`config.mk`:
```
export PLATFORM = asap7
export DESIGN_NAME = usr_shift_sequencer
export DESIGN_NICKNAME = d
export VERILOG_FILES = /design/src/rtl/usr_shift_sequencer.sv
export SDC_FILE = /design/constraint.sdc
export NUM_CORES = 1
export LEC_CHECK = 0
export BUFFER_PORTS_ARGS = -buffer_cell BUFx2_ASAP7_75t_R
export CORE_MARGIN = 2.5
export CORE_UTILIZATION = 30
export CORNER = BC
export CTS_CLUSTER_DIAMETER = 20
export DETAILED_ROUTE_END_ITERATION = 12
export PLACE_DENSITY = 0.61
export SLEW_MARGIN = 25
export SYNTH_ARGS = -nofsm -noshare
export SYNTH_HDL_FRONTEND = slang
export SYNTH_SLANG_ARGS = --single-unit
```
`constraint.sdc`:
```
# times in ps, capacitances in fF
create_clock -name clk -period 305 [get_ports clk]
set_input_delay 61 -clock clk [delete_from_list [all_inputs] [get_ports clk]]
set_output_delay 61 -clock clk [all_outputs]
set_load 1 [all_outputs]
```
`src/rtl/usr_shift_sequencer.sv`:
```
// usr_shift_sequencer: command-driven controller for an external 4-bit
// universal shift register (USR). It takes one command at a time over
// valid/ready and drives the USR MODE/din for N cycles. Rotations feed
// usr_dout back to usr_din. When the command finishes, it captures the
// register value and pulses done.
// Optional build macro: USR_SEQ_MOD_EN. When it is defined, the rotate count
// is reduced modulo WIDTH at accept time.
module usr_shift_sequencer #(
  parameter int WIDTH = 4,
  parameter int CNT_W = 3
) (
  input  logic             clk,
  input  logic             rst,
  input  logic             cmd_valid,
  output logic             cmd_ready,
  input  logic [1:0]       cmd_op,
  input  logic [WIDTH-1:0] cmd_data,
  input  logic [CNT_W-1:0] cmd_count,
  output logic [1:0]       usr_mode,
  output logic [WIDTH-1:0] usr_din,
  input  logic [WIDTH-1:0] usr_dout,
  output logic             busy,
  output logic             done,
  output logic [WIDTH-1:0] result
);

  localparam logic [1:0] S_IDLE = 2'd0;
  localparam logic [1:0] S_EXEC = 2'd1;
  localparam logic [1:0] S_CAPT = 2'd2;

  localparam logic [1:0] OP_NOP  = 2'b00;
  localparam logic [1:0] OP_LOAD = 2'b11;

  logic [1:0]       state;
  logic [1:0]       op_q;
  logic [WIDTH-1:0] data_q;
  logic [CNT_W-1:0] rem;
  logic [CNT_W-1:0] cnt_eff;
  logic             accept;
  logic             is_rot;

  // Effective rotate count. A full turn of WIDTH steps is the identity, so the
  // reduced count gives the same final value in fewer EXEC cycles.
`ifdef USR_SEQ_MOD_EN
  assign cnt_eff = cmd_count & CNT_W'(WIDTH - 1);
`else
  assign cnt_eff = cmd_count;
`endif

  assign cmd_ready = (state == S_IDLE) && !rst;
  assign accept    = cmd_valid && cmd_ready;
  assign is_rot    = (cmd_op != OP_NOP) && (cmd_op != OP_LOAD);
  assign busy      = (state == S_EXEC) || (state == S_CAPT);

  // USR drive. The USR only moves in EXEC. A rotate feeds its own contents
  // back so that it steps once per cycle.
  always_comb begin
    usr_mode = 2'b00;
    usr_din  = '0;
    if (!rst && state == S_EXEC) begin
      usr_mode = op_q;
      usr_din  = (op_q == OP_LOAD) ? data_q : usr_dout;
    end
  end

  // Command FSM. Holds the latched command, the remaining step count, and the
  // captured result.
  always_ff @(posedge clk) begin
    if (rst) begin
      state  <= S_IDLE;
      op_q   <= OP_NOP;
      data_q <= '0;
      rem    <= '0;
      result <= '0;
      done   <= 1'b0;
    end else begin
      done <= 1'b0;
      case (state)
        S_IDLE: begin
          if (accept) begin
            op_q   <= cmd_op;
            data_q <= cmd_data;
            rem    <= (cmd_op == OP_LOAD) ? CNT_W'(1) : cnt_eff;
            if (cmd_op == OP_LOAD || (is_rot && cnt_eff != '0))
              state <= S_EXEC;
            else
              state <= S_CAPT;
          end
        end
        S_EXEC: begin
          rem <= rem - CNT_W'(1);
          if (rem == CNT_W'(1))
            state <= S_CAPT;
        end
        S_CAPT: begin
          result <= usr_dout;
          done   <= 1'b1;
          state  <= S_IDLE;
        end
        default: state <= S_IDLE;
      endcase
    end
  end

endmodule

```
## Word-level counts from Yosys, hierarchy flattened

Index checks and enable logic that the tools add are counted.

- Flip-flop bits (word level): 16
- Latch bits: 0
- Bits in writable memories: 0
- Bits in read-only memories: 0
- Input port bits: 16
- Output and inout bits: 13
- Logic and storage cells: 41
- Memories: 0

- Add/sub/neg operators: 1
- Multipliers: 0
- Div/mod/pow operators: 0
- Order comparisons: 0
- Eq/ne operators: 8
- Shift-type cells: 0
- Mux-type cells: 11
- Bitwise gates (word level): 0
- Reduce and logical (&&, ||, !) cells: 15

Operators by type and width:

| cell | count |
|---|---|
| 2-to-1 mux 2 bit | 4 |
| 2-to-1 mux 4 bit | 2 |
| equality test 2 bit, second input constant | 3 |
| 2-to-1 mux 3 bit | 2 |
| case mux 3 bit (2 select lines) | 1 |
| AND reduction 2 bit | 3 |
| logical AND 1 bit | 5 |
| != test 2 bit, second input constant | 2 |
| case mux 2 bit (2 select lines) | 1 |
| nonzero test 2 bit | 2 |
| equality test 3 x 1 -> 1 bit, second input constant | 1 |
| nonzero test 3 bit | 1 |
| subtractor 3 x 1 -> 3 bit, second input constant | 1 |
| equality test 2 x 1 -> 1 bit, second input constant | 1 |
| zero test 2 bit | 1 |
| logical OR 1 bit | 2 |
| != test 2 x 1 -> 1 bit, second input constant | 1 |
| zero test 1 bit | 1 |
| 2-to-1 mux 1 bit | 1 |

## Depth between registers and ports, before layout

Gate-level depths: netlist of run 1.

- Depth after elaboration: 7
- Depth in mapped cells: 5
- Gate-level depth less buffers: 4

## Least setup slack after synthesis of run 1

OpenSTA, ideal clock, no wires.

- Path type: input to output
- Start: input rst
- End: output usr_din[1]
- Arrival: 124.3 ps
- Required time: 244.0 ps
- Path slack: 119.7 ps
- Cell stages on the path: 3
- Path buffers: 0
- Cells stage by stage: INVx1 AND3x1 OA211x2

- Longest elaborated chain between the ends: 3

RTL lines:

| item | line | source |
|---|---|---|
| start, declared | 13 | `input logic rst,` |
| zero test 1 bit | 60 | `if (!rst && state == S_EXEC) begin` |
| logical AND 1 bit | 60 |  |
| 2-to-1 mux 4 bit | 60 |  |
| end, declared | 20 | `output logic [WIDTH-1:0] usr_din,` |

Every way passes these cells.

## Worst setup path after layout of run 1

Ends and elaborated chain as after synthesis.

==> metrics.txt, run 1 <==
Post-Layout Cell Count 178; beginning of the worst hold path cmd_data[3]; number of diodes added for antenna fixing 0; sequential-to-total area share from yosys stat 36.2%; sequential share of power 44.8%; Yosys Warn Count 1; crit path cell chain BUFx2 -> INVx1 -> AND3x1 -> OA211x2 -> BUFx2; CP dominant cell by count BUFx2_ASAP7_75t_R; measured slew at the worst slew-check pin 76.1 ps; delay contributed by the slowest stage of the critical path 31 ps; post-layout util 40.0%; Place WS 52.7 ps; worst-case headroom to the max-slew limit 76.2%; kind of capture point of the worst setup path output pin; post-layout min period 252 ps; highest-delay cell along the critical path INVx1_ASAP7_75t_R; reported max-cap violation count 0; cell-internal power 0.000216 W; M3 wirelength from detailed routing 113 µm; run status finished, final reports clean; number of gates resized after cts 0; Die W 11.6 µm; DR vias 1000; number of placed instances, taps included 175; clock latency at the later pin of the worst-skew pair 31 ps; fraction of final layout cells with drive strength greater than 1 47.0%; number of pins exceeding their max-slew limit in the final report 0; startpoint types primary input; worst hold-check path type in -> reg; vias per cell 5.62; clock network fraction of total power 11.1%; CTS Buf Count 3; highest ir drop seen on vdd 0.00451 V; worst setup margin 52.9 ps; total number of nets in the final design 150; number of endpoints with negative hold slack in the final report 0; unrepaired setup endpoints after global routing no; via count of the first global-routing pass 943; number of routed nets with antenna violations 0; Congestion Overflow GR 0; synthesized area divided by synthesized cell count 0.123 µm²; count of final setup violators 0; synth-to-layout area growth 24.6%; Fin Clk Skew 1.67 ps; Syn Inst Count 105; Period Utilization, post-route 82.6%; first-pass GRT wire length 465 µm; remaining design rule violation count 0; TritonCTS clock tree built; root buf cell BUFx2_ASAP7_75t_R; Pwr Density 21100 nW/µm²; number of flip-flops and latches in the synthesized netlist 16; Core Rows 23; endpoint required time on the critical path 244 ps; weighted congestion at the end of routability-driven global placement 0.466; Total Wirelength 295 µm; Clock Sink Count 16; maximum clock path buffer count 2; floorplan core area 40.2 µm²; Post-CTS Setup Inserts 0; Total Routing Usage GR 2.72%; # H-tree levels 1; detailed router's first-iteration violation count 22; FILL cells 217; Sw Ratio 36.3%; distinct cell type count of the synthesized netlist 25; M2 routed wirelength after detailed routing 121 µm; syn_nets 121; type of the worst setup path in -> out; summed instance area of the synthesized netlist 12.9 µm²; leakage power 9.38 nW; number of I/O pins 29; largest fanout of any net on the critical path 14; final sum of negative setup slack 0 ps; critical path arrival 191 ps; starting utilization of the core area 32.1%; fmax 3970 MHz; total power after layout 0.000340 W; combinational fraction of design power 44.1%; IO Port Bufs 28; startpoint of the worst register-to-register path state[0]; number of detailed-routing iterations run before antenna repair 2; clock transition time at the flip-flop clock pins of the worst setup and hold paths 19 ps; post-detail-place hpwl 251 µm; M4 routed wirelength 38 µm; pin count of the biggest net entering global routing 15; post-detailed-route wirelength per cell 1.66 µm; Sw Pwr 0.000123 W; Post-CTS Hold Buffers 0; vertical extent of the die 11.6 µm; start point of the critical path rst; floorplan die area 134 µm²
[cell families after synthesis]
logic type      synth area share, %
fa+ha+maj                      1.02
flops                          36.2
buf+inv                        8.47
compound gates                 32.8
simple gates                   21.6
[power by group through the flow]
stage,clock (W),combinational [W],sequential (W)
2_1_floorplan,0,0.000134,0.000146
3_3_place_gp,0,0.000150,0.000155
3_5_place_dp,0,0.000151,0.000156
4_1_cts,0.0000383,0.000152,0.000152
5_1_grt,0.0000407,0.000159,0.000154
6_report,0.0000377,0.000150,0.000152
[synth_stat cells (all sizes together)]
master | count | area (µm²)
AND2 | 3 | 0.262
AND3 | 4 | 0.350
AND4 | 2 | 0.204
AO21 | 8 | 0.700
AO221 | 1 | 0.146
AO32 | 1 | 0.117
BUF | 4 | 0.423
DFFHQN | 16 | 4.67
INV | 14 | 0.671
MAJ | 1 | 0.131
NAND2 | 9 | 0.787
NOR2 | 6 | 0.525
OA21 | 10 | 1.02
OA211 | 12 | 1.40
OAI21 | 6 | 0.700
OAI22 | 1 | 0.146
OR2 | 2 | 0.175
OR3 | 3 | 0.262
OR4 | 2 | 0.219
[metal layers]
layer | vias to the layer above | GRT usage (%) | share of wire [%]
M5 | 0 | 1.87 | 7.5
M4 | 14 | 1.63 | 13
M6 | 0 | 0 | 0
M1 | 423 | - | -
M2 | 494 | 5.89 | 41
M3 | 69 | 4.20 | 38
M7 | - | 0 | 0
[path summary, 6_finish.rpt]
kind,endpoint,cells past startpoint,slack [ps]
max,usr_din[1],5,53
min reg2reg,data_q[3],2,47
max reg2reg,data_q[2],4,123
min,data_q[3],2,42
[cells in the final DEF, fill, tap and decap left out, drive strengths merged, types with 3 or more instances in the layout]
cell type / instances
AO21: 8
INV: 14
NAND2: 9
OA21: 10
AND3: 4
OAI21: 6
BUF: 31
AND2: 3
OA211: 12
DFFHQN: 16
NOR2: 6
OR3: 3
[cell type report]
| type | count | area [µm²] | area share (%) |
|---|---|---|---|
| multi-input cells | 71 | 7.14 | 44.4 |
| repair buffers | 28 | 2.04 | 12.7 |
| well taps | 46 | 1.34 | 8.34 |
| clock buffers | 3 | 0.219 | 1.36 |
| inverters | 14 | 0.671 | 4.17 |
| flip-flops and latches | 16 | 4.67 | 29.0 |
[critical path, delay by kind of cell]
family | cells | cell delay (ps)
AND/OR/NAND/NOR | 1 | 25
buffers and inverters | 3 | 74
AO/OA/AOI/OAI | 1 | 29
[per-stage QoR]
step	hold WS, ps	area [µm²]
finish	42.0	16.1
global route	40.2	16.1
CTS	41.4	16.1
detailed placement	47.0	15.9
global placement	46.4	15.9
floorplan	44.8	12.9
[registers in the layout, indices dropped and copies added, names as in the netlist]
name / count
rem: 3
state: 2
done: 1
data_q: 4
op_q: 2
result: 4
No activity file was read; power rests on OpenSTA's default activity.
==> inputs of run 2 (changes only) <==
--- a/config.mk
+++ b/config.mk
@@ -11,7 +11,7 @@
 export CORNER = BC
 export CTS_CLUSTER_DIAMETER = 20
 export DETAILED_ROUTE_END_ITERATION = 12
-export PLACE_DENSITY = 0.61
+export PLACE_DENSITY = 0.63
 export SLEW_MARGIN = 25
 export SYNTH_ARGS = -nofsm -noshare
 export SYNTH_HDL_FRONTEND = slang
==> constraint.sdc (replaced) <==
# times in ps, capacitances in fF
create_clock -name clk -period 220 [get_ports clk]
set_input_delay 44 -clock clk [delete_from_list [all_inputs] [get_ports clk]]
set_output_delay 44 -clock clk [all_outputs]
set_load 1 [all_outputs]
==> run 2 against run 1 <==
  * Setup slack got worse by 40 ps
  * Utilization grew 0.98 points
  * Combinational power increased by 49%
  * Via count rose by 3.5%
  * Wire length increased by 1.4%
  * Largest cell class unchanged
  * Flip-flop and latch count unchanged
==> metrics.txt, run 2 (synthesis gave the netlist of run 1 again) <==
run status finished, final reports clean (unchanged); Sw Ratio 35.7% (was 36.3%); post-layout min period 207 ps; TritonCTS clock tree built (unchanged); floorplan core area 40.2 µm² (unchanged); endpoint required time on the critical path 176 ps (was 244 ps); weighted congestion at the end of routability-driven global placement 0.480 (was 0.466); synth-to-layout area growth 27.7% (was 24.6%); type of the worst setup path reg -> out (was in -> out); registers with the most flip-flops data_q x4, result x4, rem x3 (unchanged); Die W 11.6 µm (unchanged); Total Wirelength 299 µm (was 295 µm); number of detailed-routing iterations run before antenna repair 3 (was 2); hold-critical path depth 2 (unchanged); post-detailed-route wirelength per cell 1.64 µm (was 1.66 µm); highest-delay cell along the critical path DFFHQNx1_ASAP7_75t_R (was INVx1_ASAP7_75t_R); worst-case headroom to the max-slew limit 86.0% (was 76.2%); combinational fraction of design power 45.6% (was 44.1%); reported max-cap violation count 0 (unchanged); Post-CTS Hold Buffers 0 (unchanged); Register-to-Register Path Depth 4 (unchanged); Post-Layout Cell Count 182 (was 178); number of diodes added for antenna fixing 0 (unchanged); floorplan die area 134 µm² (unchanged); number of pins exceeding their max-slew limit in the final report 0 (unchanged); number of endpoints with negative hold slack in the final report 0 (unchanged); leakage power 9.72 nW (was 9.38 nW); Congestion Overflow GR 0 (unchanged); remaining design rule violation count 0 (unchanged); number of gates on the worst path with buffers counted 4 (was 5); fraction of final layout cells with drive strength greater than 1 49.3% (was 47.0%); number of placed instances, taps included 178 (was 175); DR vias 1035 (was 1000); cell-internal power 0.000315 W (was 0.000216 W); # H-tree levels 1 (unchanged); delay contributed by the slowest stage of the critical path 53 ps (was 31 ps); post-detail-place hpwl 253 µm (was 251 µm); root buf cell BUFx2_ASAP7_75t_R (unchanged); Fin Clk Skew 2.05 ps (was 1.67 ps); clock network fraction of total power 13.5% (was 11.1%); detailed router's first-iteration violation count 16 (was 22); total number of nets in the final design 153 (was 150); kind of capture point of the worst setup path output pin (unchanged); number of routed nets with antenna violations 0 (unchanged); commonest non-fill, non-tap cell in the layout BUFx2_ASAP7_75t_R (unchanged); Period Utilization, post-route 94.0%; crit path cell chain NOR2x1 -> NAND2x1 -> OA211x2 -> BUFx2 (was BUFx2 -> INVx1 -> AND3x1 -> OA211x2 -> BUFx2); first-pass GRT wire length 478 µm (was 465 µm); clock latency at the later pin of the worst-skew pair 32 ps (was 31 ps); most frequent cells in the layout 31 x BUFx2_ASAP7_75t_R, 15 x DFFHQNx1_ASAP7_75t_R, 12 x INVx1_ASAP7_75t_R, 12 x OA211x2_ASAP7_75t_R, 10 x OA21x2_ASAP7_75t_R (was 31 x BUFx2_ASAP7_75t_R, 16 x DFFHQNx1_ASAP7_75t_R, 12 x INVx1_ASAP7_75t_R, 12 x OA211x2_ASAP7_75t_R, 10 x OA21x2_ASAP7_75t_R); Core Rows 23 (unchanged); largest fanout of any net on the critical path 6 (was 14); via count of the first global-routing pass 1010 (was 943); vertical extent of the die 11.6 µm (unchanged); Total Routing Usage GR 2.75% (was 2.72%); critical path arrival 163 ps (was 191 ps); unrepaired setup endpoints after global routing no (unchanged); vias per cell 5.69 (was 5.62); Clock Sink Count 16 (unchanged); buffering stage count on the worst path with inverters included 1 (was 3); starting utilization of the core area 32.1% (unchanged); Sw Pwr 0.000175 W (was 0.000123 W); clock transition time at the flip-flop clock pins of the worst setup and hold paths 22 ps (was 19 ps); CTS Buf Count 3 (unchanged); count of final setup violators 0 (unchanged); measured slew at the worst slew-check pin 44.7 ps (was 76.1 ps); sequential share of power 40.9% (was 44.8%); worst hold-check path type in -> reg (unchanged); final sum of negative setup slack 0 ps (unchanged); fmax 4830 MHz; pin count of the biggest net entering global routing 15 (unchanged); IO Port Bufs 28 (unchanged); startpoint types flip-flop (was primary input); maximum clock path buffer count 2 (unchanged); highest ir drop seen on vdd 0.00544 V (was 0.00451 V); dominant delay contributor by cell family on the critical path flip-flops (was buffers and inverters); number of I/O pins 29 (unchanged); FILL cells 215 (was 217); Pwr Density 29700 nW/µm² (was 21100 nW/µm²)
[run 2: timing repair]
item	in CTS	in global routing
setup endpoints to repair	0	1
resized for setup	0	1
setup buffers	0	0
[run 2: final cells by class]
cell class,instances,area [µm²],area share (%)
inverters,14,0.671,4.07
well taps,46,1.34,8.14
multi-input cells,71,7.14,43.4
repair buffers,31,2.30,14.0
clock buffers,4,0.335,2.04
flip-flops and latches,16,4.68,28.4
[run 2: path summary, 6_finish.rpt]
path	startpoint	endpoint	slack, ps
worst max register to register	state[1]	data_q[1]	57
worst min-delay path	cmd_data[3]	data_q[3]	24
worst max-delay path	op_q[0]	usr_din[1]	13
worst min register to register	data_q[3]	data_q[3]	47
[run 2: metal layers]
metal	track usage, %	routed length, µm
M7	0	0
M6	0	0
M5	1.51	16
M4	1.54	32
M3	4.76	121
M2	5.77	128
[run 2: metrics by stage]
stage / total power (W) / setup slack [ps] / util (%) / hold slack [ps] / area [µm²]
after detailed placement: 0.000430 / 36.4 / 40.1 / 47.2 / 16.1
after global routing: 0.000510 / 6.78 / 40.9 / 22.5 / 16.5
after global placement: 0.000428 / 37.3 / 40.1 / 46.7 / 16.1
after floorplan: 0.000388 / 52.7 / - / 44.8 / 12.9
after CTS: 0.000493 / 5.64 / 40.9 / 23.2 / 16.5
final: 0.000490 / 13.1 / 40.9 / 23.6 / 16.5
[run 2: worst reg2reg max path, stage delays in order, from the launching register on]
cell and delay, ps:
DFFHQNx2_ASAP7_75t_R 58, INVx4_ASAP7_75t_R 18, OR4x2_ASAP7_75t_R 52, OAI21x1_ASAP7_75t_R 12, OA21x2_ASAP7_75t_R 17
[run 2: power by group through the flow]
| stage | Combinational [W] | Sequential, W | Clock, W |
|---|---|---|---|
| floorplan | 0.000185 | 0.000203 | 0 |
| global route | 0.000236 | 0.000203 | 0.0000704 |
| detailed placement | 0.000225 | 0.000205 | 0 |
| global placement | 0.000223 | 0.000205 | 0 |
| finish | 0.000223 | 0.000200 | 0.0000659 |
| CTS | 0.000226 | 0.000200 | 0.0000669 |
